File: config.mk
export PLATFORM = asap7
export DESIGN_NAME = kbd_load_ctrl
export DESIGN_NICKNAME = d
export VERILOG_FILES = /design/src/rtl/kbd_load_ctrl.sv
export SDC_FILE = /design/constraint.sdc
export NUM_CORES = 1
export LEC_CHECK = 0
export BUFFER_PORTS_ARGS = -buffer_cell BUFx2_ASAP7_75t_R
export CORE_ASPECT_RATIO = 2
export CORE_UTILIZATION = 51
export CORNER = BC
export CTS_CLUSTER_DIAMETER = 8
export DETAILED_ROUTE_END_ITERATION = 10
export GPL_TIMING_DRIVEN = 0
export PLACE_DENSITY = 0.79
export SYNTH_ARGS = -nofsm -noshare
export SYNTH_HDL_FRONTEND = slang
export SYNTH_SLANG_ARGS = --single-unit
File: constraint.sdc
# times in ps, capacitances in fF
create_clock -name MainClock -period 190 [get_ports MainClock]
set_clock_uncertainty 20 [all_clocks]
set_input_delay 28.5 -clock MainClock [delete_from_list [all_inputs] [get_ports MainClock]]
set_output_delay 28.5 -clock MainClock [all_outputs]
set_load 2 [all_outputs]
File: src/rtl/kbd_load_ctrl.sv
// kbd_load_ctrl: scans a 4x4 keypad and debounces one key at a time.
// Each accepted key is converted to the code {row_idx, col_idx} on kbd4..kbd1,
// and the output register receives a one-cycle LoadOut strobe.
// Optional build macro KBD_REPEAT_EN: a key held in RELEASE for REPEAT_CYCLES
// re-enters LOAD, which gives another strobe with the same code.
module kbd_load_ctrl #(
    parameter int SCAN_DIV      = 2,
    parameter int DEB_CYCLES    = 4,
    parameter int REPEAT_CYCLES = 16
) (
    input  logic       MainClock,
    input  logic       invMainReset,
    input  logic       en,
    input  logic [3:0] row,
    output logic [3:0] col,
    output logic       kbd1,
    output logic       kbd2,
    output logic       kbd3,
    output logic       kbd4,
    output logic       LoadOut
);

    localparam logic [1:0] ST_SCAN    = 2'd0;
    localparam logic [1:0] ST_DEBOUNCE = 2'd1;
    localparam logic [1:0] ST_LOAD    = 2'd2;
    localparam logic [1:0] ST_RELEASE = 2'd3;

    localparam int DIV_W = $clog2(SCAN_DIV + 1);
    localparam int CNT_W = $clog2(DEB_CYCLES + 1);
    localparam logic [DIV_W-1:0] DIV_LAST = DIV_W'(SCAN_DIV - 1);
    localparam logic [DIV_W-1:0] DIV_ONE  = DIV_W'(1);
    localparam logic [CNT_W-1:0] CNT_LAST = CNT_W'(DEB_CYCLES - 1);
    localparam logic [CNT_W-1:0] CNT_ONE  = CNT_W'(1);

    // Elaboration-time guard: all timing parameters must be at least one cycle
    if (SCAN_DIV < 1 || DEB_CYCLES < 1 || REPEAT_CYCLES < 1) begin : g_bad_param
        $error("kbd_load_ctrl: SCAN_DIV, DEB_CYCLES and REPEAT_CYCLES must be >= 1");
    end

    // Lowest set row wins when several rows return together
    function automatic logic [1:0] low_row(input logic [3:0] r);
        logic [1:0] idx;
        if (r[0]) begin
            idx = 2'd0;
        end else if (r[1]) begin
            idx = 2'd1;
        end else if (r[2]) begin
            idx = 2'd2;
        end else begin
            idx = 2'd3;
        end
        return idx;
    endfunction

    // One-hot column drive for a column index
    function automatic logic [3:0] col_onehot(input logic [1:0] idx);
        logic [3:0] oh;
        case (idx)
            2'd0:    oh = 4'b0001;
            2'd1:    oh = 4'b0010;
            2'd2:    oh = 4'b0100;
            2'd3:    oh = 4'b1000;
            default: oh = 4'b0001;
        endcase
        return oh;
    endfunction

    logic [1:0]       state_r, state_s;
    logic [3:0]       col_r, col_s;
    logic [1:0]       pos_r, pos_s;       // scan position, survives en=0 stalls
    logic [1:0]       next_pos_s;
    logic [DIV_W-1:0] div_r, div_s;
    logic [CNT_W-1:0] cnt_r, cnt_s;
    logic [1:0]       row_idx_r, row_idx_s;
    logic [3:0]       kbd_r, kbd_s;
    logic             load_r, load_s;
    logic             key_bit_s;
`ifdef KBD_REPEAT_EN
    localparam int REP_W = $clog2(REPEAT_CYCLES + 1);
    localparam logic [REP_W-1:0] REP_LAST = REP_W'(REPEAT_CYCLES - 1);
    localparam logic [REP_W-1:0] REP_ONE  = REP_W'(1);
    logic [REP_W-1:0] rep_r, rep_s;
`endif

    assign next_pos_s = pos_r + 2'd1;
    assign key_bit_s  = row[row_idx_r];

    // Next-state logic for the scan/debounce/load/release sequence
    always_comb begin
        state_s   = state_r;
        col_s     = col_r;
        pos_s     = pos_r;
        div_s     = div_r;
        cnt_s     = cnt_r;
        row_idx_s = row_idx_r;
        kbd_s     = kbd_r;
        load_s    = 1'b0;
`ifdef KBD_REPEAT_EN
        rep_s     = rep_r;
`endif
        case (state_r)
            ST_SCAN: begin
                if (!en) begin
                    // Stall: columns off, divider and position hold
                    col_s = 4'b0000;
                end else if ((col_r != 4'b0000) && (row != 4'b0000)) begin
                    // Column freezes at its current value while the key is qualified
                    row_idx_s = low_row(row);
                    cnt_s     = '0;
                    state_s   = ST_DEBOUNCE;
                end else if (div_r == DIV_LAST) begin
                    div_s = '0;
                    pos_s = next_pos_s;
                    col_s = col_onehot(next_pos_s);
                end else begin
                    // Also restores the held column after an en=0 stall
                    div_s = div_r + DIV_ONE;
                    col_s = col_onehot(pos_r);
                end
            end
            ST_DEBOUNCE: begin
                if (!key_bit_s) begin
                    // Bounce: abandon the key and continue from the next column
                    cnt_s   = '0;
                    div_s   = '0;
                    pos_s   = next_pos_s;
                    col_s   = col_onehot(next_pos_s);
                    state_s = ST_SCAN;
                end else if (cnt_r == CNT_LAST) begin
                    // Code lands together with the strobe so it is stable at the load edge
                    kbd_s   = {row_idx_r, pos_r};
                    load_s  = 1'b1;
                    cnt_s   = '0;
                    state_s = ST_LOAD;
                end else begin
                    cnt_s = cnt_r + CNT_ONE;
                end
            end
            ST_LOAD: begin
                cnt_s   = '0;
                state_s = ST_RELEASE;
`ifdef KBD_REPEAT_EN
                rep_s   = '0;
`endif
            end
            ST_RELEASE: begin
                if (key_bit_s) begin
                    cnt_s = '0;
`ifdef KBD_REPEAT_EN
                    if (rep_r == REP_LAST) begin
                        rep_s   = '0;
                        load_s  = 1'b1;
                        state_s = ST_LOAD;
                    end else begin
                        rep_s = rep_r + REP_ONE;
                    end
`endif
                end else begin
`ifdef KBD_REPEAT_EN
                    rep_s = '0;
`endif
                    if (cnt_r == CNT_LAST) begin
                        cnt_s   = '0;
                        div_s   = '0;
                        pos_s   = next_pos_s;
                        col_s   = col_onehot(next_pos_s);
                        state_s = ST_SCAN;
                    end else begin
                        cnt_s = cnt_r + CNT_ONE;
                    end
                end
            end
            default: begin
                state_s = ST_SCAN;
                col_s   = 4'b0001;
                pos_s   = 2'd0;
                div_s   = '0;
                cnt_s   = '0;
            end
        endcase
    end

    // State and output registers with synchronous active-low reset
    always_ff @(posedge MainClock) begin
        if (!invMainReset) begin
            state_r   <= ST_SCAN;
            col_r     <= 4'b0001;
            pos_r     <= 2'd0;
            div_r     <= '0;
            cnt_r     <= '0;
            row_idx_r <= 2'd0;
            kbd_r     <= 4'b0000;
            load_r    <= 1'b0;
`ifdef KBD_REPEAT_EN
            rep_r     <= '0;
`endif
        end else begin
            state_r   <= state_s;
            col_r     <= col_s;
            pos_r     <= pos_s;
            div_r     <= div_s;
            cnt_r     <= cnt_s;
            row_idx_r <= row_idx_s;
            kbd_r     <= kbd_s;
            load_r    <= load_s;
`ifdef KBD_REPEAT_EN
            rep_r     <= rep_s;
`endif
        end
    end

    assign col                      = col_r;
    assign {kbd4, kbd3, kbd2, kbd1} = kbd_r;
    assign LoadOut                  = load_r;

endmodule

File: asap7_excerpts/config.mk
# Excerpt of asap7/config.mk
# The design's config.mk overrides what is set with ?=.
export DONT_USE_CELLS          = *x1p*_ASAP7* *xp*_ASAP7*
export DONT_USE_CELLS          += SDF* ICG*
export IO_PLACER_H             ?= M4
export IO_PLACER_V             ?= M5
export MIN_ROUTING_LAYER       ?= M2
export MIN_CLK_ROUTING_LAYER   ?= M4
export MAX_ROUTING_LAYER       ?= M7
File: asap7_excerpts/tech.lef
# Excerpt of asap7/lef/asap7_tech_1x_201209.lef
LAYER M1
  TYPE ROUTING ;
  DIRECTION VERTICAL ;
  PITCH 0.036 ;
  WIDTH 0.018 ;
END M1
LAYER M2
  TYPE ROUTING ;
  DIRECTION HORIZONTAL ;
  WIDTH 0.018 ;
  PITCH 0.045 0.036 ;
END M2
LAYER M3
  TYPE ROUTING ;
  DIRECTION VERTICAL ;
  PITCH 0.036 ;
  WIDTH 0.018 ;
END M3
LAYER M4
  TYPE ROUTING ;
  DIRECTION HORIZONTAL ;
  PITCH 0.048 ;
  WIDTH 0.024 ;
END M4
LAYER M5
  TYPE ROUTING ;
  DIRECTION VERTICAL ;
  PITCH 0.048 ;
  WIDTH 0.024 ;
END M5
LAYER M6
  TYPE ROUTING ;
  DIRECTION HORIZONTAL ;
  PITCH 0.064 ;
  WIDTH 0.032 ;
END M6
LAYER M7
  TYPE ROUTING ;
  DIRECTION VERTICAL ;
  PITCH 0.064 ;
  WIDTH 0.032 ;
  TYPE ROUTING ;
  DIRECTION VERTICAL ;
END M7
# Excerpt of asap7/lef/asap7sc7p5t_28_R_1x_220121a.lef
SITE asap7sc7p5t
  CLASS CORE ;
  SIZE 0.054 BY 0.270 ;
END asap7sc7p5t
File: asap7_excerpts/setRC.tcl
# Excerpt of asap7/setRC.tcl
# Resistance in kohm and capacitance in fF, per um of wire. Final timing uses extracted values instead.
set_layer_rc -layer M2 -resistance 4.62311E-02 -capacitance 1.84542E-01
set_layer_rc -layer M3 -resistance 3.63251E-02 -capacitance 1.53955E-01
set_layer_rc -layer M4 -resistance 2.03083E-02 -capacitance 1.89434E-01
set_layer_rc -layer M5 -resistance 1.93005E-02 -capacitance 1.71593E-01
set_layer_rc -layer M6 -resistance 1.18619E-02 -capacitance 1.76146E-01
set_layer_rc -layer M7 -resistance 1.25311E-02 -capacitance 1.47030E-01
set_wire_rc -signal -resistance 3.23151E-02 -capacitance 1.73323E-01
set_wire_rc -clock -resistance 5.13971E-02 -capacitance 1.44549E-01
File: asap7_excerpts/cells.lib
/* Excerpt of the cell library that the flow read, with its values unchanged. Cells: for some kinds
   of gate, the type with the most total area after synthesis (run 1). It also covers part of the
   worst setup path after synthesis (run 1). Some of that path's arcs have their delay table, with
   only the index points near the path's slews and loads. Of an arc's conditions, only those that
   set its delay on the path are kept. Further tables are examples, with their first few index
   points only. All files have the units and conditions of the first. Other cells, attributes and
   tables are omitted. */
/* asap7/lib/NLDM/asap7sc7p5t_AO_RVT_FF_nldm_211120.lib.gz */
library (asap7sc7p5t_AO_RVT_FF_nldm_211120) {
  delay_model : table_lookup;
  capacitive_load_unit (1,ff);
  leakage_power_unit : "1pW";
  time_unit : "1ps";
  voltage_unit : "1V";
  nom_temperature : 0;
  nom_voltage : 0.77;
  operating_conditions (PVT_0P77V_0C) {
    process : 1;
    temperature : 0;
    voltage : 0.77;
  }
  lu_table_template (delay_template_7x7_x1) {
    variable_1 : input_net_transition;
    variable_2 : total_output_net_capacitance;
  }
  cell (AO211x2_ASAP7_75t_R) {
    area : 0.23328;
    pin (Y) {
      direction : output;
      function : "(A1 * A2) + (B) + (C)";
      max_capacitance : 92.16;
      timing () {
        related_pin : "B";
        timing_sense : positive_unate;
        timing_type : combinational;
        when : "(A1 * !A2 * !C)";
        cell_fall (delay_template_7x7_x1) {
          index_1 ("5, 10, 20");
          index_2 ("2.88, 5.76, 11.52");
          values ( \
            "19.4275, 23.552, 30.7974", \
            "20.5558, 24.6892, 31.9429", \
            "22.7499, 26.8783, 34.1288" \
          );
        }
      }
    }
    pin (A1) {
      direction : input;
      capacitance : 0.99904;
      rise_capacitance : 0.983469;
      fall_capacitance : 0.99904;
    }
    pin (A2) {
      direction : input;
      capacitance : 0.946684;
      rise_capacitance : 0.937693;
      fall_capacitance : 0.946684;
    }
    pin (B) {
      direction : input;
      capacitance : 0.903784;
      rise_capacitance : 0.888468;
      fall_capacitance : 0.903784;
    }
    pin (C) {
      direction : input;
      capacitance : 0.944065;
      rise_capacitance : 0.944065;
      fall_capacitance : 0.942056;
    }
  }
  cell (AO32x1_ASAP7_75t_R) {
    area : 0.11664;
    pin (Y) {
      direction : output;
      function : "(A1 * A2 * A3) + (B1 * B2)";
      max_capacitance : 46.08;
      timing () {
        related_pin : "A3";
        timing_sense : positive_unate;
        timing_type : combinational;
        when : "(A1 * A2 * B1 * !B2)";
        cell_fall (delay_template_7x7_x1) {
          index_1 ("5, 10, 20");
          index_2 ("1.44, 2.88, 5.76, 11.52");
          values ( \
            "24.2785, 28.3827, 35.6179, 49.2174", \
            "25.4616, 29.5861, 36.8245, 50.4345", \
            "27.8719, 31.988, 39.2396, 52.8307" \
          );
        }
      }
    }
    pin (A1) {
      direction : input;
      capacitance : 0.555933;
      rise_capacitance : 0.551033;
      fall_capacitance : 0.555933;
    }
    pin (A2) {
      direction : input;
      capacitance : 0.469737;
      rise_capacitance : 0.469737;
      fall_capacitance : 0.466388;
    }
    pin (A3) {
      direction : input;
      capacitance : 0.517448;
      rise_capacitance : 0.517448;
      fall_capacitance : 0.513832;
    }
    pin (B1) {
      direction : input;
      capacitance : 0.485909;
      rise_capacitance : 0.485159;
      fall_capacitance : 0.485909;
    }
    pin (B2) {
      direction : input;
      capacitance : 0.443089;
      rise_capacitance : 0.443089;
      fall_capacitance : 0.437955;
    }
  }
}
/* asap7/lib/NLDM/asap7sc7p5t_INVBUF_RVT_FF_nldm_220122.lib.gz */
library (asap7sc7p5t_INVBUF_RVT_FF_nldm_211120) {
  cell (INVx1_ASAP7_75t_R) {
    area : 0.04374;
    leakage_power () {
      value : 32.6162;
    }
    pin (Y) {
      direction : output;
      function : "!A";
      max_capacitance : 46.08;
    }
    pin (A) {
      direction : input;
      capacitance : 0.683716;
      rise_capacitance : 0.683678;
      fall_capacitance : 0.683716;
    }
  }
}
/* asap7/lib/NLDM/asap7sc7p5t_OA_RVT_FF_nldm_211120.lib.gz */
library (asap7sc7p5t_OA_RVT_FF_nldm_211120) {
  lu_table_template (delay_template_7x7_x1) {
    variable_1 : input_net_transition;
    variable_2 : total_output_net_capacitance;
  }
  power_lut_template (power_template_7x7_x1) {
    variable_1 : input_transition_time;
    variable_2 : total_output_net_capacitance;
  }
  cell (OA211x2_ASAP7_75t_R) {
    area : 0.11664;
    leakage_power () {
      value : 109.87;
    }
    pin (Y) {
      direction : output;
      function : "(A1 * B * C) + (A2 * B * C)";
      max_capacitance : 92.16;
      internal_power () {
        related_pin : "C";
        when : "(!A1 * A2 * B)";
        rise_power (power_template_7x7_x1) {
          index_1 ("5, 10");
          index_2 ("1.44, 2.88");
          values ( \
            "0.241871, 0.248194", \
            "0.239628, 0.245737" \
          );
        }
      }
    }
    pin (A1) {
      direction : input;
      capacitance : 0.541166;
      rise_capacitance : 0.536639;
      fall_capacitance : 0.541166;
    }
    pin (A2) {
      direction : input;
      capacitance : 0.570419;
      rise_capacitance : 0.570067;
      fall_capacitance : 0.570419;
    }
    pin (B) {
      direction : input;
      capacitance : 0.437017;
      rise_capacitance : 0.437017;
      fall_capacitance : 0.430291;
    }
    pin (C) {
      direction : input;
      capacitance : 0.447261;
      rise_capacitance : 0.447261;
      fall_capacitance : 0.439142;
    }
  }
  cell (OA21x2_ASAP7_75t_R) {
    area : 0.10206;
    pin (Y) {
      direction : output;
      function : "(A1 * B) + (A2 * B)";
      max_capacitance : 92.16;
      timing () {
        related_pin : "B";
        timing_sense : positive_unate;
        timing_type : combinational;
        when : "(A1 * A2)";
        cell_fall (delay_template_7x7_x1) {
          index_1 ("10, 20");
          index_2 ("1.44, 2.88, 5.76");
          values ( \
            "14.1352, 16.1933, 19.8461", \
            "17.1927, 19.2881, 22.9558" \
          );
        }
      }
    }
    pin (A1) {
      direction : input;
      capacitance : 0.618357;
      rise_capacitance : 0.61012;
      fall_capacitance : 0.618357;
    }
    pin (A2) {
      direction : input;
      capacitance : 0.64849;
      rise_capacitance : 0.64849;
      fall_capacitance : 0.648421;
    }
    pin (B) {
      direction : input;
      capacitance : 0.636321;
      rise_capacitance : 0.636321;
      fall_capacitance : 0.629252;
    }
  }
}
/* asap7/lib/NLDM/asap7sc7p5t_SIMPLE_RVT_FF_nldm_211120.lib.gz */
library (asap7sc7p5t_SIMPLE_RVT_FF_nldm_250407) {
  lu_table_template (delay_template_7x7) {
    variable_1 : input_net_transition;
    variable_2 : total_output_net_capacitance;
  }
  cell (AND2x2_ASAP7_75t_R) {
    area : 0.08748;
    pin (Y) {
      direction : output;
      function : "(A * B)";
      max_capacitance : 92.16;
      timing () {
        related_pin : "A";
        timing_sense : positive_unate;
        timing_type : combinational;
        cell_fall (delay_template_7x7) {
          index_1 ("10, 20, 40");
          index_2 ("1.44, 2.88");
          values ( \
            "16.4898, 18.7461", \
            "19.8157, 22.0731", \
            "25.0816, 27.4386" \
          );
        }
      }
    }
    pin (A) {
      direction : input;
      capacitance : 0.565527;
      rise_capacitance : 0.565527;
      fall_capacitance : 0.554236;
    }
    pin (B) {
      direction : input;
      capacitance : 0.577011;
      rise_capacitance : 0.576139;
      fall_capacitance : 0.577011;
    }
  }
  cell (AND3x1_ASAP7_75t_R) {
    area : 0.08748;
    cell_leakage_power : 64.4823;
    leakage_power () {
      value : 64.4823;
    }
    pin (Y) {
      direction : output;
      function : "(A * B * C)";
      max_capacitance : 46.08;
    }
    pin (A) {
      direction : input;
      capacitance : 0.653322;
      rise_capacitance : 0.652422;
      fall_capacitance : 0.653322;
    }
    pin (B) {
      direction : input;
      capacitance : 0.612447;
      rise_capacitance : 0.612447;
      fall_capacitance : 0.601276;
    }
    pin (C) {
      direction : input;
      capacitance : 0.645417;
      rise_capacitance : 0.645417;
      fall_capacitance : 0.633478;
    }
  }
  cell (NAND2x1_ASAP7_75t_R) {
    area : 0.08748;
    cell_leakage_power : 73.0228;
    leakage_power () {
      value : 73.0228;
    }
    pin (Y) {
      direction : output;
      function : "(!A) + (!B)";
      max_capacitance : 46.08;
    }
    pin (A) {
      direction : input;
      capacitance : 1.07898;
      rise_capacitance : 1.07898;
      fall_capacitance : 1.04531;
    }
    pin (B) {
      direction : input;
      capacitance : 1.08055;
      rise_capacitance : 1.07894;
      fall_capacitance : 1.08055;
    }
  }
  cell (OR5x1_ASAP7_75t_R) {
    area : 0.11664;
    pin (Y) {
      direction : output;
      function : "(A) + (B) + (C) + (D) + (E)";
      max_capacitance : 46.08;
      timing () {
        related_pin : "C";
        timing_sense : positive_unate;
        timing_type : combinational;
        cell_fall (delay_template_7x7) {
          index_1 ("20, 40");
          index_2 ("0.72, 1.44, 2.88");
          values ( \
            "32.4741, 35.6496, 40.7989", \
            "35.7405, 38.9704, 44.1566" \
          );
        }
      }
    }
    pin (A) {
      direction : input;
      capacitance : 0.56734;
      rise_capacitance : 0.56734;
      fall_capacitance : 0.565436;
    }
    pin (B) {
      direction : input;
      capacitance : 0.522478;
      rise_capacitance : 0.511084;
      fall_capacitance : 0.522478;
    }
    pin (C) {
      direction : input;
      capacitance : 0.520474;
      rise_capacitance : 0.508527;
      fall_capacitance : 0.520474;
    }
    pin (D) {
      direction : input;
      capacitance : 0.52088;
      rise_capacitance : 0.508005;
      fall_capacitance : 0.52088;
    }
    pin (E) {
      direction : input;
      capacitance : 0.561649;
      rise_capacitance : 0.547954;
      fall_capacitance : 0.561649;
    }
  }
}
/* asap7/lib/NLDM/asap7sc7p5t_SEQ_RVT_FF_nldm_220123.lib */
library (asap7sc7p5t_SEQ_RVT_FF_nldm_220123) {
  lu_table_template (delay_template_7x7) {
    variable_1 : input_net_transition;
    variable_2 : total_output_net_capacitance;
  }
  power_lut_template (passive_power_template_7x1) {
    variable_1 : input_transition_time;
  }
  cell (DFFHQNx1_ASAP7_75t_R) {
    area : 0.2916;
    leakage_power () {
      value : 150.698;
    }
    pin (QN) {
      direction : output;
      function : "IQN";
      max_capacitance : 46.08;
      timing () {
        related_pin : "CLK";
        timing_sense : non_unate;
        timing_type : rising_edge;
        cell_fall (delay_template_7x7) {
          index_1 ("5, 10, 20");
          index_2 ("1.44, 2.88, 5.76");
          values ( \
            "35.789, 41.5655, 50.4255", \
            "37.3171, 43.095, 51.954", \
            "40.0331, 45.8049, 54.6668" \
          );
        }
      }
    }
    pin (CLK) {
      direction : input;
      capacitance : 0.52201;
      rise_capacitance : 0.517449;
      fall_capacitance : 0.52201;
      internal_power () {
        when : "(!D * !QN)";
        fall_power (passive_power_template_7x1) {
          index_1 ("5, 10, 20");
          values ( \
            "0.729938, 0.724046, 0.718802" \
          );
        }
      }
    }
    pin (D) {
      direction : input;
      capacitance : 0.62135;
      rise_capacitance : 0.62135;
      fall_capacitance : 0.619256;
    }
    ff (IQN,IQNN) {
      clocked_on : "CLK";
      next_state : "!D";
    }
  }
}
# After elaboration in Yosys (flattened, before gate mapping)
# Index checks and enable logic that the tools add are counted.
totals:
  register_bits: 20
  output_inout_bits: 9
  wordCells: 87
classes:
  n_addsub: 3
  order_cmp: 1
  n_eq_ne: 20
  mux: 40
  reduce_logical: 15
ops:
  columns: ["operator", "n"]
  rows:
  - ["$mux 2", 18]
  - ["$pmux 4 s4", 2]
  - ["$mux 4", 6]
  - ["$mux 3", 5]
  - ["$ne 2x2->1 const B", 7]
  - ["$eq 2x2->1 const B", 6]
  - ["$pmux 2 s3", 2]
  - ["$pmux 3 s4", 1]
  - ["$pmux 4 s3", 1]
  - ["$reduce_and 5->1", 2]
  - ["$reduce_and 3->1", 3]
  - ["$eq 2x1->1 const B", 4]
  - ["$pmux 2 s4", 1]
  - ["$reduce_bool 4->1", 2]
  - ["$reduce_and 7->1", 1]
  - ["$logic_not 2->1", 3]
  - ["$ne 3x3->1 const B", 2]
  - ["$reduce_and 6->1", 1]
  - ["$add 2x1->2 const B", 2]
  - ["$add 3x1->3 const B", 1]
  - ["$eq 3x2->1 const B", 1]
  - ["$lt 2x3->1 const B", 1]
  - ["$mux 1", 3]
  - ["$reduce_bool 3->1", 1]
  - ["other kinds (3)", 3]

# Longest topological paths before layout
# Gate-level depths: netlist (run 1).
depth:
  ltp_word: 7
  mapped_depth: 6

# Least setup slack after synthesis (run 1)
# No wires, ideal clock.
synth_path:
  kind: "reg-to-reg"
  start: "register row_idx_r[0]"
  end: "register col_r[0] (netlist: col[0])"
  setup_time_ps: 7.1
  arrival_ps: 167.7
  required_time_ps: 162.9
  path_slack_ps: -4.8
  stages_incl_launch_ff: 6
  path_cell_list: "DFFHQNx1 -> AND2x2 -> AO211x2 -> AO32x1 -> OR5x1 -> OA21x2"
synth_between:
  elab_chain_len: 4
  elab_cells_between_ends: 5
  cone_classes: "2 x eq/ne; 2 x mux; 1 x reduce/logical"
synth_lines:
  columns: ["element", "line", "rtl"]
  rows:
  - ["from (decl)", "74", "logic [1:0] row_idx_r, row_idx_s;"]
  - ["from (signal assigned)", "203", "row_idx_r <= row_idx_s;"]
  - ["$bmux 1 s2 (*)", "86", "assign key_bit_s = row[row_idx_r];"]
  - ["$mux 1 (not written as such) (*)", "86", null]
  - ["$ne 2x2->1 (no line)", null, null]
  - ["$reduce_and 5->1 (no line) (*)", null, null]
  - ["to (signal assigned)", "199", "col_r <= col_s;"]
  - ["to (decl)", "69", "logic [3:0] col_r, col_s;"]
# Mark *: on every way between the ends. The rest lies on a longest branch, timed or not. The select of a mux whose other input is x is not followed.
# A chain may end at the register's enable or synchronous reset.

# Worst setup path after layout (run 1)
layout_path:
  start: "register row_idx_r[0]"
  end: "register div_r[0]"
layout_between:
  elab_chain_len: 4
  elab_cells_between_ends: 5
  cone_classes: "2 x eq/ne; 2 x mux; 1 x reduce/logical"
layout_lines:
  columns: ["element", "line", "rtl"]
  rows:
  - ["$bmux 1 s2 (*)", "86", null]
  - ["$mux 1 (not written as such) (*)", "86", null]
  - ["$ne 2x2->1 (no line)", null, null]
  - ["$reduce_and 6->1 (no line) (*)", null, null]
  - ["to (signal assigned)", "201", "div_r <= div_s;"]
  - ["to (decl)", "72", "logic [DIV_W-1:0] div_r, div_s;"]
# Marked as above.

# The excerpt's cells in the synthesized netlist (run 1)
synth_cell_usage:
  columns: ["cell", "n", "area_um2"]
  rows:
  - ["DFFHQNx1", 20, 5.832]
  - ["OA211x2", 15, 1.750]
  - ["AND3x1", 11, 0.962]
  - ["INVx1", 21, 0.919]
  - ["NAND2x1", 10, 0.875]
  - ["AND2x2", 8, 0.700]
  - ["OA21x2", 6, 0.612]
  - ["AO211x2", 2, 0.467]
  - ["AO32x1", 1, 0.117]
  - ["OR5x1", 1, 0.117]
  - ["other types (20)", 39, 4.257]
  - ["total", 134, 16.607]

# Slew, load and delay along the worst setup path after synthesis (run 1)
# No wires, ideal clock.
synth_path_start:
  kind: "reg-to-reg"
  launch_clk_at_ps: 0.0
synth_arcs:
  columns: ["cell", "pins", "edges", "in_slew_ps", "output_load_fF", "arc_delay_ps"]
  rows:
  - ["DFFHQNx1", "CLK->QN", "rise->fall", 0.0, 4.52, 45.1]
  - ["AND2x2", "A->Y", "fall->fall", 32.4, 1.88, 23.8]
  - ["AO211x2", "B->Y", "fall->fall", 9.0, 3.84, 21.7]
  - ["AO32x1", "A3->Y", "fall->fall", 13.7, 3.33, 31.6]
  - ["OR5x1", "C->Y", "fall->fall", 20.9, 0.63, 32.2]
  - ["OA21x2", "B->Y", "fall->fall", 11.0, 0.62, 13.3]
synth_path_end:
  arrival_ps: 167.7
  required_time_ps: 162.9
  path_slack_ps: -4.8

==> results of run 1 <==
[kinds of logic after synthesis]
group / count (synthesis)
buffers and inverters: 26
DFF: 20
xor gates and xnor gates: 1
adders and majority gates: 1
and+or+nand+nor: 47
AOI/OAI and AO/OA: 39
[cell type report]
cell class | count | area (um^2) | share of cell area, %
Timing Repair Buffer | 26 | 2.04 | 9.76
Tap cell | 58 | 1.69 | 8.09
Buffer | 3 | 0.292 | 1.39
Multi-Input combinational cell | 88 | 9.62 | 46.0
Sequential cell | 20 | 5.89 | 28.2
Inverter | 23 | 1.04 | 4.95
Clock buffer | 4 | 0.335 | 1.60
[cells in the final DEF, fill, tap and decap left out, types with 4 or more instances in the layout]
master and n:
AND2x2 6, AND3x1 11, AND4x1 4, AO21x1 5, BUFx2 21, BUFx3 10, DFFHQNx1 16, DFFHQNx2 4
INVx1 21, NAND2x1 9, NOR2x1 6, OA211x2 15, OA21x2 6
[worst paths after layout]
path	end	slack (ps)	depth (start not counted)
setup / recovery	div_r[0]	-8	5
hold / removal	row_idx_r[0]	1	3
setup reg to reg	div_r[0]	-8	5
hold reg to reg	div_r[1]	29	2
[per-stage QoR]
step / power [mW] / TNS [ps] / setup WS (ps) / area [um^2] / utilization, %
final: 0.451 / -55.2 / -8.00 / 20.9 / 66.8
after global routing: 0.460 / -98.4 / -12.2 / 20.9 / 66.8
after CTS: 0.447 / -17.3 / -5.15 / 20.8 / 66.4
after detailed placement: 0.348 / -132 / -13.1 / 19.5 / 62.4
after global placement: 0.345 / -104 / -10.3 / 19.5 / 62.4
after floorplan: 0.325 / -24.1 / -3.65 / 16.8 / -
[worst max-delay path: cells and delay by family, from the launching register on]
kind            cells  cell delay (ps)
compound gates      3               81
buf+inv             1               13
flops               1               55
simple gates        1               20
[power groups by stage]
stage	clock, mW	combinational (mW)	sequential, mW
3_3_place_gp	0	0.140	0.205
2_1_floorplan	0	0.122	0.203
6_report	0.0879	0.168	0.195
5_1_grt	0.0899	0.174	0.196
3_5_place_dp	0	0.143	0.205
4_1_cts	0.0863	0.166	0.195
[state kept, by name, summed over array words and instances (netlist names)]
register	count
pos_r	2
state_r	2
div_r	2
col	4
cnt_r	3
row_idx_r	2
LoadOut	1
kbd_r	4
[per-layer routing]
layer | global-route usage [%] | vias up
M7 | 0 | -
M6 | 0 | 0
M5 | 2.77 | 0
M4 | 1.58 | 12
M3 | 18.0 | 40
M2 | 11.1 | 723
M1 | - | 531
[timing repair]
action	in CTS	in global routing
gates resized for setup	2	1
setup buffers	10	0
hold buffers	0	0
gates cloned	0	1
pin swaps	10	4
endpoints found under the setup margin	15	15
==> metrics, run 1 <==
Min-Delay Path Class=input port to flop; Clk pwr share=19.5%; Post-Route WL=341 um; LEAKAGE=between 10 and 15 nW; Area Growth Syn to Fin=25.9%; Async SR Flop Fraction=0%; post-route insts no fill=222; Worst Path Required=198 ps; startpoint types=flop; warnings from Yosys=1; HPWL after DPL=257 um; crit path max fanout=6; Final Hold Vio Count=0; TritonCTS buffer count=3; Adder-Cell Fraction of Synth Area=0.790%; dpl cells=207; IO buf count=15; sw frac=33.6%; Netlist Area Pre-Place=16.6 um^2; Post-Synthesis Cells=134; first-pass iteration count of the detailed router=2; fin crit share=104%; DR iter-0 viols=21; root buf cell=BUFx2; HP Start=row[0]; Flop pwr share=43.3%; ant diodes=0; die area=60.8 um^2; Unique masters post-synth=30; first-pass GRT wire length=539 um; routed len/inst=1.54 um; post-synthesis compound-gate area fraction=29.1%; overall routing resource usage=between 7 and 8%; DR WL M4=15 um; Worst-Margin Slew=55.5 ps; final setup vio count=15; pin count of the biggest net entering global routing=12; clock sink total=20; Yosys top cell area share=35.1%; Fillers=roughly 190; max incr delay on CP=around 55 ps; Slew Viols, Final=0; min Tclk post-route=around 200 ps; # DRC=0; Synth Register Bits=20; die width=6.03 um; most common cell in the netlist=INVx1; area leader, netlist=DFFHQNx1; outcome=finished, violations left; pwr dens=21,600 mW/mm^2; minimum hold slack=1.13 ps; num ports=16; share of cells above drive strength 1=48.2%; worst vdd ir=5680 uV; H-tree level count=1; Comb pwr share=37.2%; via count=1,306; CTS tree=done; core area=between 30 and 40 um^2; most common flop cell mapped by yosys=DFFHQNx1; M2 WL=103 um; critical path arrival=206 ps; Rel. slew slack=82.6%; worst skew pair latency=35 ps; Max Freq=5050 MHz; Synth area leaders=DFFHQNx1, OA211x2, AND3x1; Post-Syn Nets=141; critical path launch point=row_idx_r[0]; Via density=5.88; CTS Buffer Depth=2; highest-delay cell along the critical path=DFFHQNx2; Psw=approximately 150 uW; largest family of logic cells by synthesized area=compound AO/OA/AOI/OAI gates; number of nets with antenna violations after routing=0; Die H=10.1 um; Avg Inst Size Synth=between 0.1 and 0.15 um^2; grt ovf=0; unrepaired setup endpoints after global routing=yes; start of the worst register-to-register path=row_idx_r[0]; failing checks=negative setup slack; top post-synthesis cells by count=INVx1, DFFHQNx1, OA211x2, AND3x1, NAND2x1; sequential-to-total area share from yosys stat=35.1%; internal power=299 uW; GPL Wtd Cong=0.500; FP Rows=29; XOR/XNOR Fraction of Synth Area=0.966%; CTS clk-pin slew, worst paths=26 ps; vias in the first global route=between 1,000 and 1,500; max layer used=M5; Cell Chain, Critical Path=INVx2, AO211x2, AOI221x1, OAI22x1, AND3x1; CP endpoint kind=flop; max_cap viols=0; Initial Util=53.1%; Final WS setup=-8.00 ps; critical path class=flop to flop; simple-gate share of the synthesized area=26.1%; DR WL M3=210 um; Final nets=172
Power figures use the tool's default switching activity.
==> inputs of run 2 (changes only) <==
--- a/config.mk
+++ b/config.mk
@@ -5,9 +5,10 @@
 export SDC_FILE = /design/constraint.sdc
 export NUM_CORES = 1
 export LEC_CHECK = 0
+export ABC_AREA = 1
 export BUFFER_PORTS_ARGS = -buffer_cell BUFx2_ASAP7_75t_R
 export CORE_ASPECT_RATIO = 2
-export CORE_UTILIZATION = 51
+export CORE_UTILIZATION = 52
 export CORNER = BC
 export CTS_CLUSTER_DIAMETER = 8
 export DETAILED_ROUTE_END_ITERATION = 10
==> run 2 against run 1 <==
  * The flow still finishes with violations (negative setup slack)
  * Die area rose by 16%
  * Critical path depth rose by 5
  * Sequential cell count did not move
  * Sequential power rose by 30%
  * Combinational power rose to 3.9 times the previous value
  * Core utilization rose by 1.4 points
  * Synthesized area rose by 24%
  * Final area rose by 25%
  * Largest cell class unchanged
  * Highest routed layer unchanged
==> metrics, run 2 <==
outcome=finished, violations left; failing checks=negative setup slack; crit path max fanout=6; pwr dens=between 30,000 and 40,000 mW/mm^2; Netlist Area Pre-Place=20.7 um^2; Via density=5.32; Yosys top cell area share=roughly 28%; Cell Chain, Critical Path=BUFx6f, INVx5, NAND2x2, AOI21x1, OAI21x1, NAND2x2, NOR2x2, NAND2x2, AOI21x1, NAND2x2; DR WL M4=9 um; Slew Viols, Final=0; unrepaired setup endpoints after global routing=yes; Die H=approximately 11 um; final setup vio count=18; die width=6.46 um; max incr delay on CP=slightly above 40 ps; dpl cells=256; LEAKAGE=16.8 nW; commonest non-fill, non-tap cells in the layout=INVx1, AOI21x1, BUFx2; fin crit share=106%; Async SR Flop Fraction=0%; DR WL M3=259 um; r2r worst-path depth=10; M2 WL=between 100 and 150 um; startpoint types=flop; worst skew pair latency=34 ps; Worst-Margin Slew=48.8 ps; grt ovf=0; FP Rows=32; worst reg-to-reg setup slack=-11 ps; Synth area leaders=DFFHQNx1, AOI21x1, NAND2x1; first-pass GRT wire length=652 um; start of the worst register-to-register path=row_idx_r[0]; CTS Buffer Depth=2; CTS tree=done; critical path's top delay family=simple AND/OR/NAND/NOR gates; Final Hold Vio Count=0; dpl ws=-24.3 ps; post-route insts no fill=276; DR iter-0 viols=23; Min-Delay Path Class=input port to flop; most used cell, CP=NAND2x2; GPL Wtd Cong=0.494; area leader, netlist=DFFHQNx1; Unique masters post-synth=20; largest family of logic cells by synthesized area=simple AND/OR/NAND/NOR gates; Avg Inst Size Synth=0.116 um^2; num ports=16; TritonCTS buffer count=3; minimum hold slack=approximately 4.7 ps; highest-delay cell along the critical path=DFFHQNx1; vias in the first global route=1,536; post-synthesis compound-gate area fraction=28.2%; sequential-to-total area share from yosys stat=28.2%; warnings from Yosys=1; Adder-Cell Fraction of Synth Area=0%; Worst R2R End=col[0]; root buf cell=BUFx2; via count=1,469; simple-gate share of the synthesized area=33.8%; worst hold path cell count=4; H-tree level count=1; CP bufs+invs=2; Area Growth Syn to Fin=26.3%; # DRC=0; pin count of the biggest net entering global routing=12; most common flop cell mapped by yosys=DFFHQNx1; max_cap viols=0; commonest non-fill, non-tap cell in the layout=INVx1; Post-Route WL=around 400 um; Hold Path End=row_idx_r[0]; CP endpoint kind=flop; min Tclk post-route=201 ps; XOR/XNOR Fraction of Synth Area=0%; CTS clk-pin slew, worst paths=between 20 and 30 ps; Max Freq=4990 MHz; Fillers=209; overall routing resource usage=7.20%; critical path class=flop to flop; Post-Syn Nets=185; HPWL after DPL=about 320 um; HP Start=en; Rel. slew slack=84.8%; number of nets with antenna violations after routing=0; critical path arrival=about 210 ps; top post-synthesis cells by count=INVx1, AOI21x1, DFFHQNx1, NAND2x1, NOR2x1; die area=70.5 um^2; core area=about 38 um^2; clock sink total=20; routed len/inst=1.43 um; IO buf count=14; Reg area=5.85 um^2; first-pass iteration count of the detailed router=2; worst vdd ir=10,800 uV; Final nets=220; share of cells above drive strength 1=between 30% and 40%; Final WS setup=-10.5 ps; Post-Synthesis Cells=around 180; area occupied by multi-input gates=13.6 um^2; Initial Util=54.0%; most common cell in the netlist=INVx1; Worst Path Required=between 150 and 200 ps; Synth Register Bits=20; ant diodes=0
[run 2: changes by cell type after synthesis, moves of 3 or more]
| cell | change |
|---|---|
| AND3x1 | -8 |
| NAND3x1 | +7 |
| NAND2x1 | +9 |
| AND4x1 | -4 |
| INVx1 | +12 |
| OA211x2 | -15 |
| NOR2x1 | +10 |
| NAND2x2 | +7 |
| AO21x1 | +3 |
| AOI21x1 | +23 |
| OAI21x1 | +10 |
| NOR2x2 | +4 |
| OA21x2 | +3 |
[run 2: layer usage]
| metal | track usage [%] | vias up | part of all wire, % |
|---|---|---|---|
| M7 | 0 | - | 0 |
| M6 | 0 | 0 | 0 |
| M5 | 2.74 | 0 | 3.8 |
| M4 | 1.02 | 15 | 2.3 |
| M3 | 18.9 | 32 | 65 |
| M2 | 11.1 | 796 | 28 |
| M1 | - | 626 | - |
[run 2: worst max path at each step]
stage,from,endpoint,cells past startpoint
floorplan,row_idx_r[0],col[0],10
global placement,row_idx_r[0],col[0],10
detailed placement,row_idx_r[0],col[0],10
CTS,row_idx_r[0],col[0],10
global route,row_idx_r[0],col[2],10
finish,row_idx_r[0],col[0],10
[run 2: cell type report]
type	count	area share, %
clock buffers	4	1.29
inverters	35	6.54
flip-flops and latches	20	22.4
plain buffers	4	1.68
well taps	64	7.15
repair buffers	29	8.94
multi-input cells	120	52.0
[run 2: report_power, final]
part,internal (mW),switching [mW],total [mW]
sequential,0.221,0.0316,0.253
combinational,0.252,0.400,0.652
clock,0.0342,0.0510,0.0852
[run 2: logic make-up (layout without fill, tap and decap cells)]
logic type             Yosys count  in the layout
AO/OA/AOI/OAI                   53             53
AND/OR/NAND/NOR                 66             67
buffers and inverters           39             72
flip-flops                      20             20
[run 2: timing repair]
action | CTS | global route
gates resized for setup | 10 | 3
cloned | 1 | 0
pin swaps | 22 | 13
hold buffers | 3 | 1
hold endpoints to repair | 6 | 1
endpoints found under the setup margin | 14 | 16
setup buffers | 6 | 5
[run 2: per-stage QoR]
| stage | cell area (um^2) | total power [mW] | util, % | TNS [ps] |
|---|---|---|---|---|
| 4_1_cts | 25.5 | 0.968 | 66.6 | -92.5 |
| 5_1_grt | 26.1 | 1.02 | 68.2 | -207 |
| 2_1_floorplan | 20.9 | 0.765 | - | -56.2 |
| 3_3_place_gp | 23.8 | 0.812 | 62.3 | -146 |
| 6_report | 26.1 | 0.990 | 68.2 | -97.1 |
| 3_5_place_dp | 23.8 | 0.826 | 62.3 | -179 |
[run 2: worst reg2reg max path, delay by kind of cell, from the launching register on]
kind	cells	stage delay (ps)
flip-flops	1	41
AND/OR/NAND/NOR	5	68
AO/OA/AOI/OAI	3	38
buffers and inverters	2	27
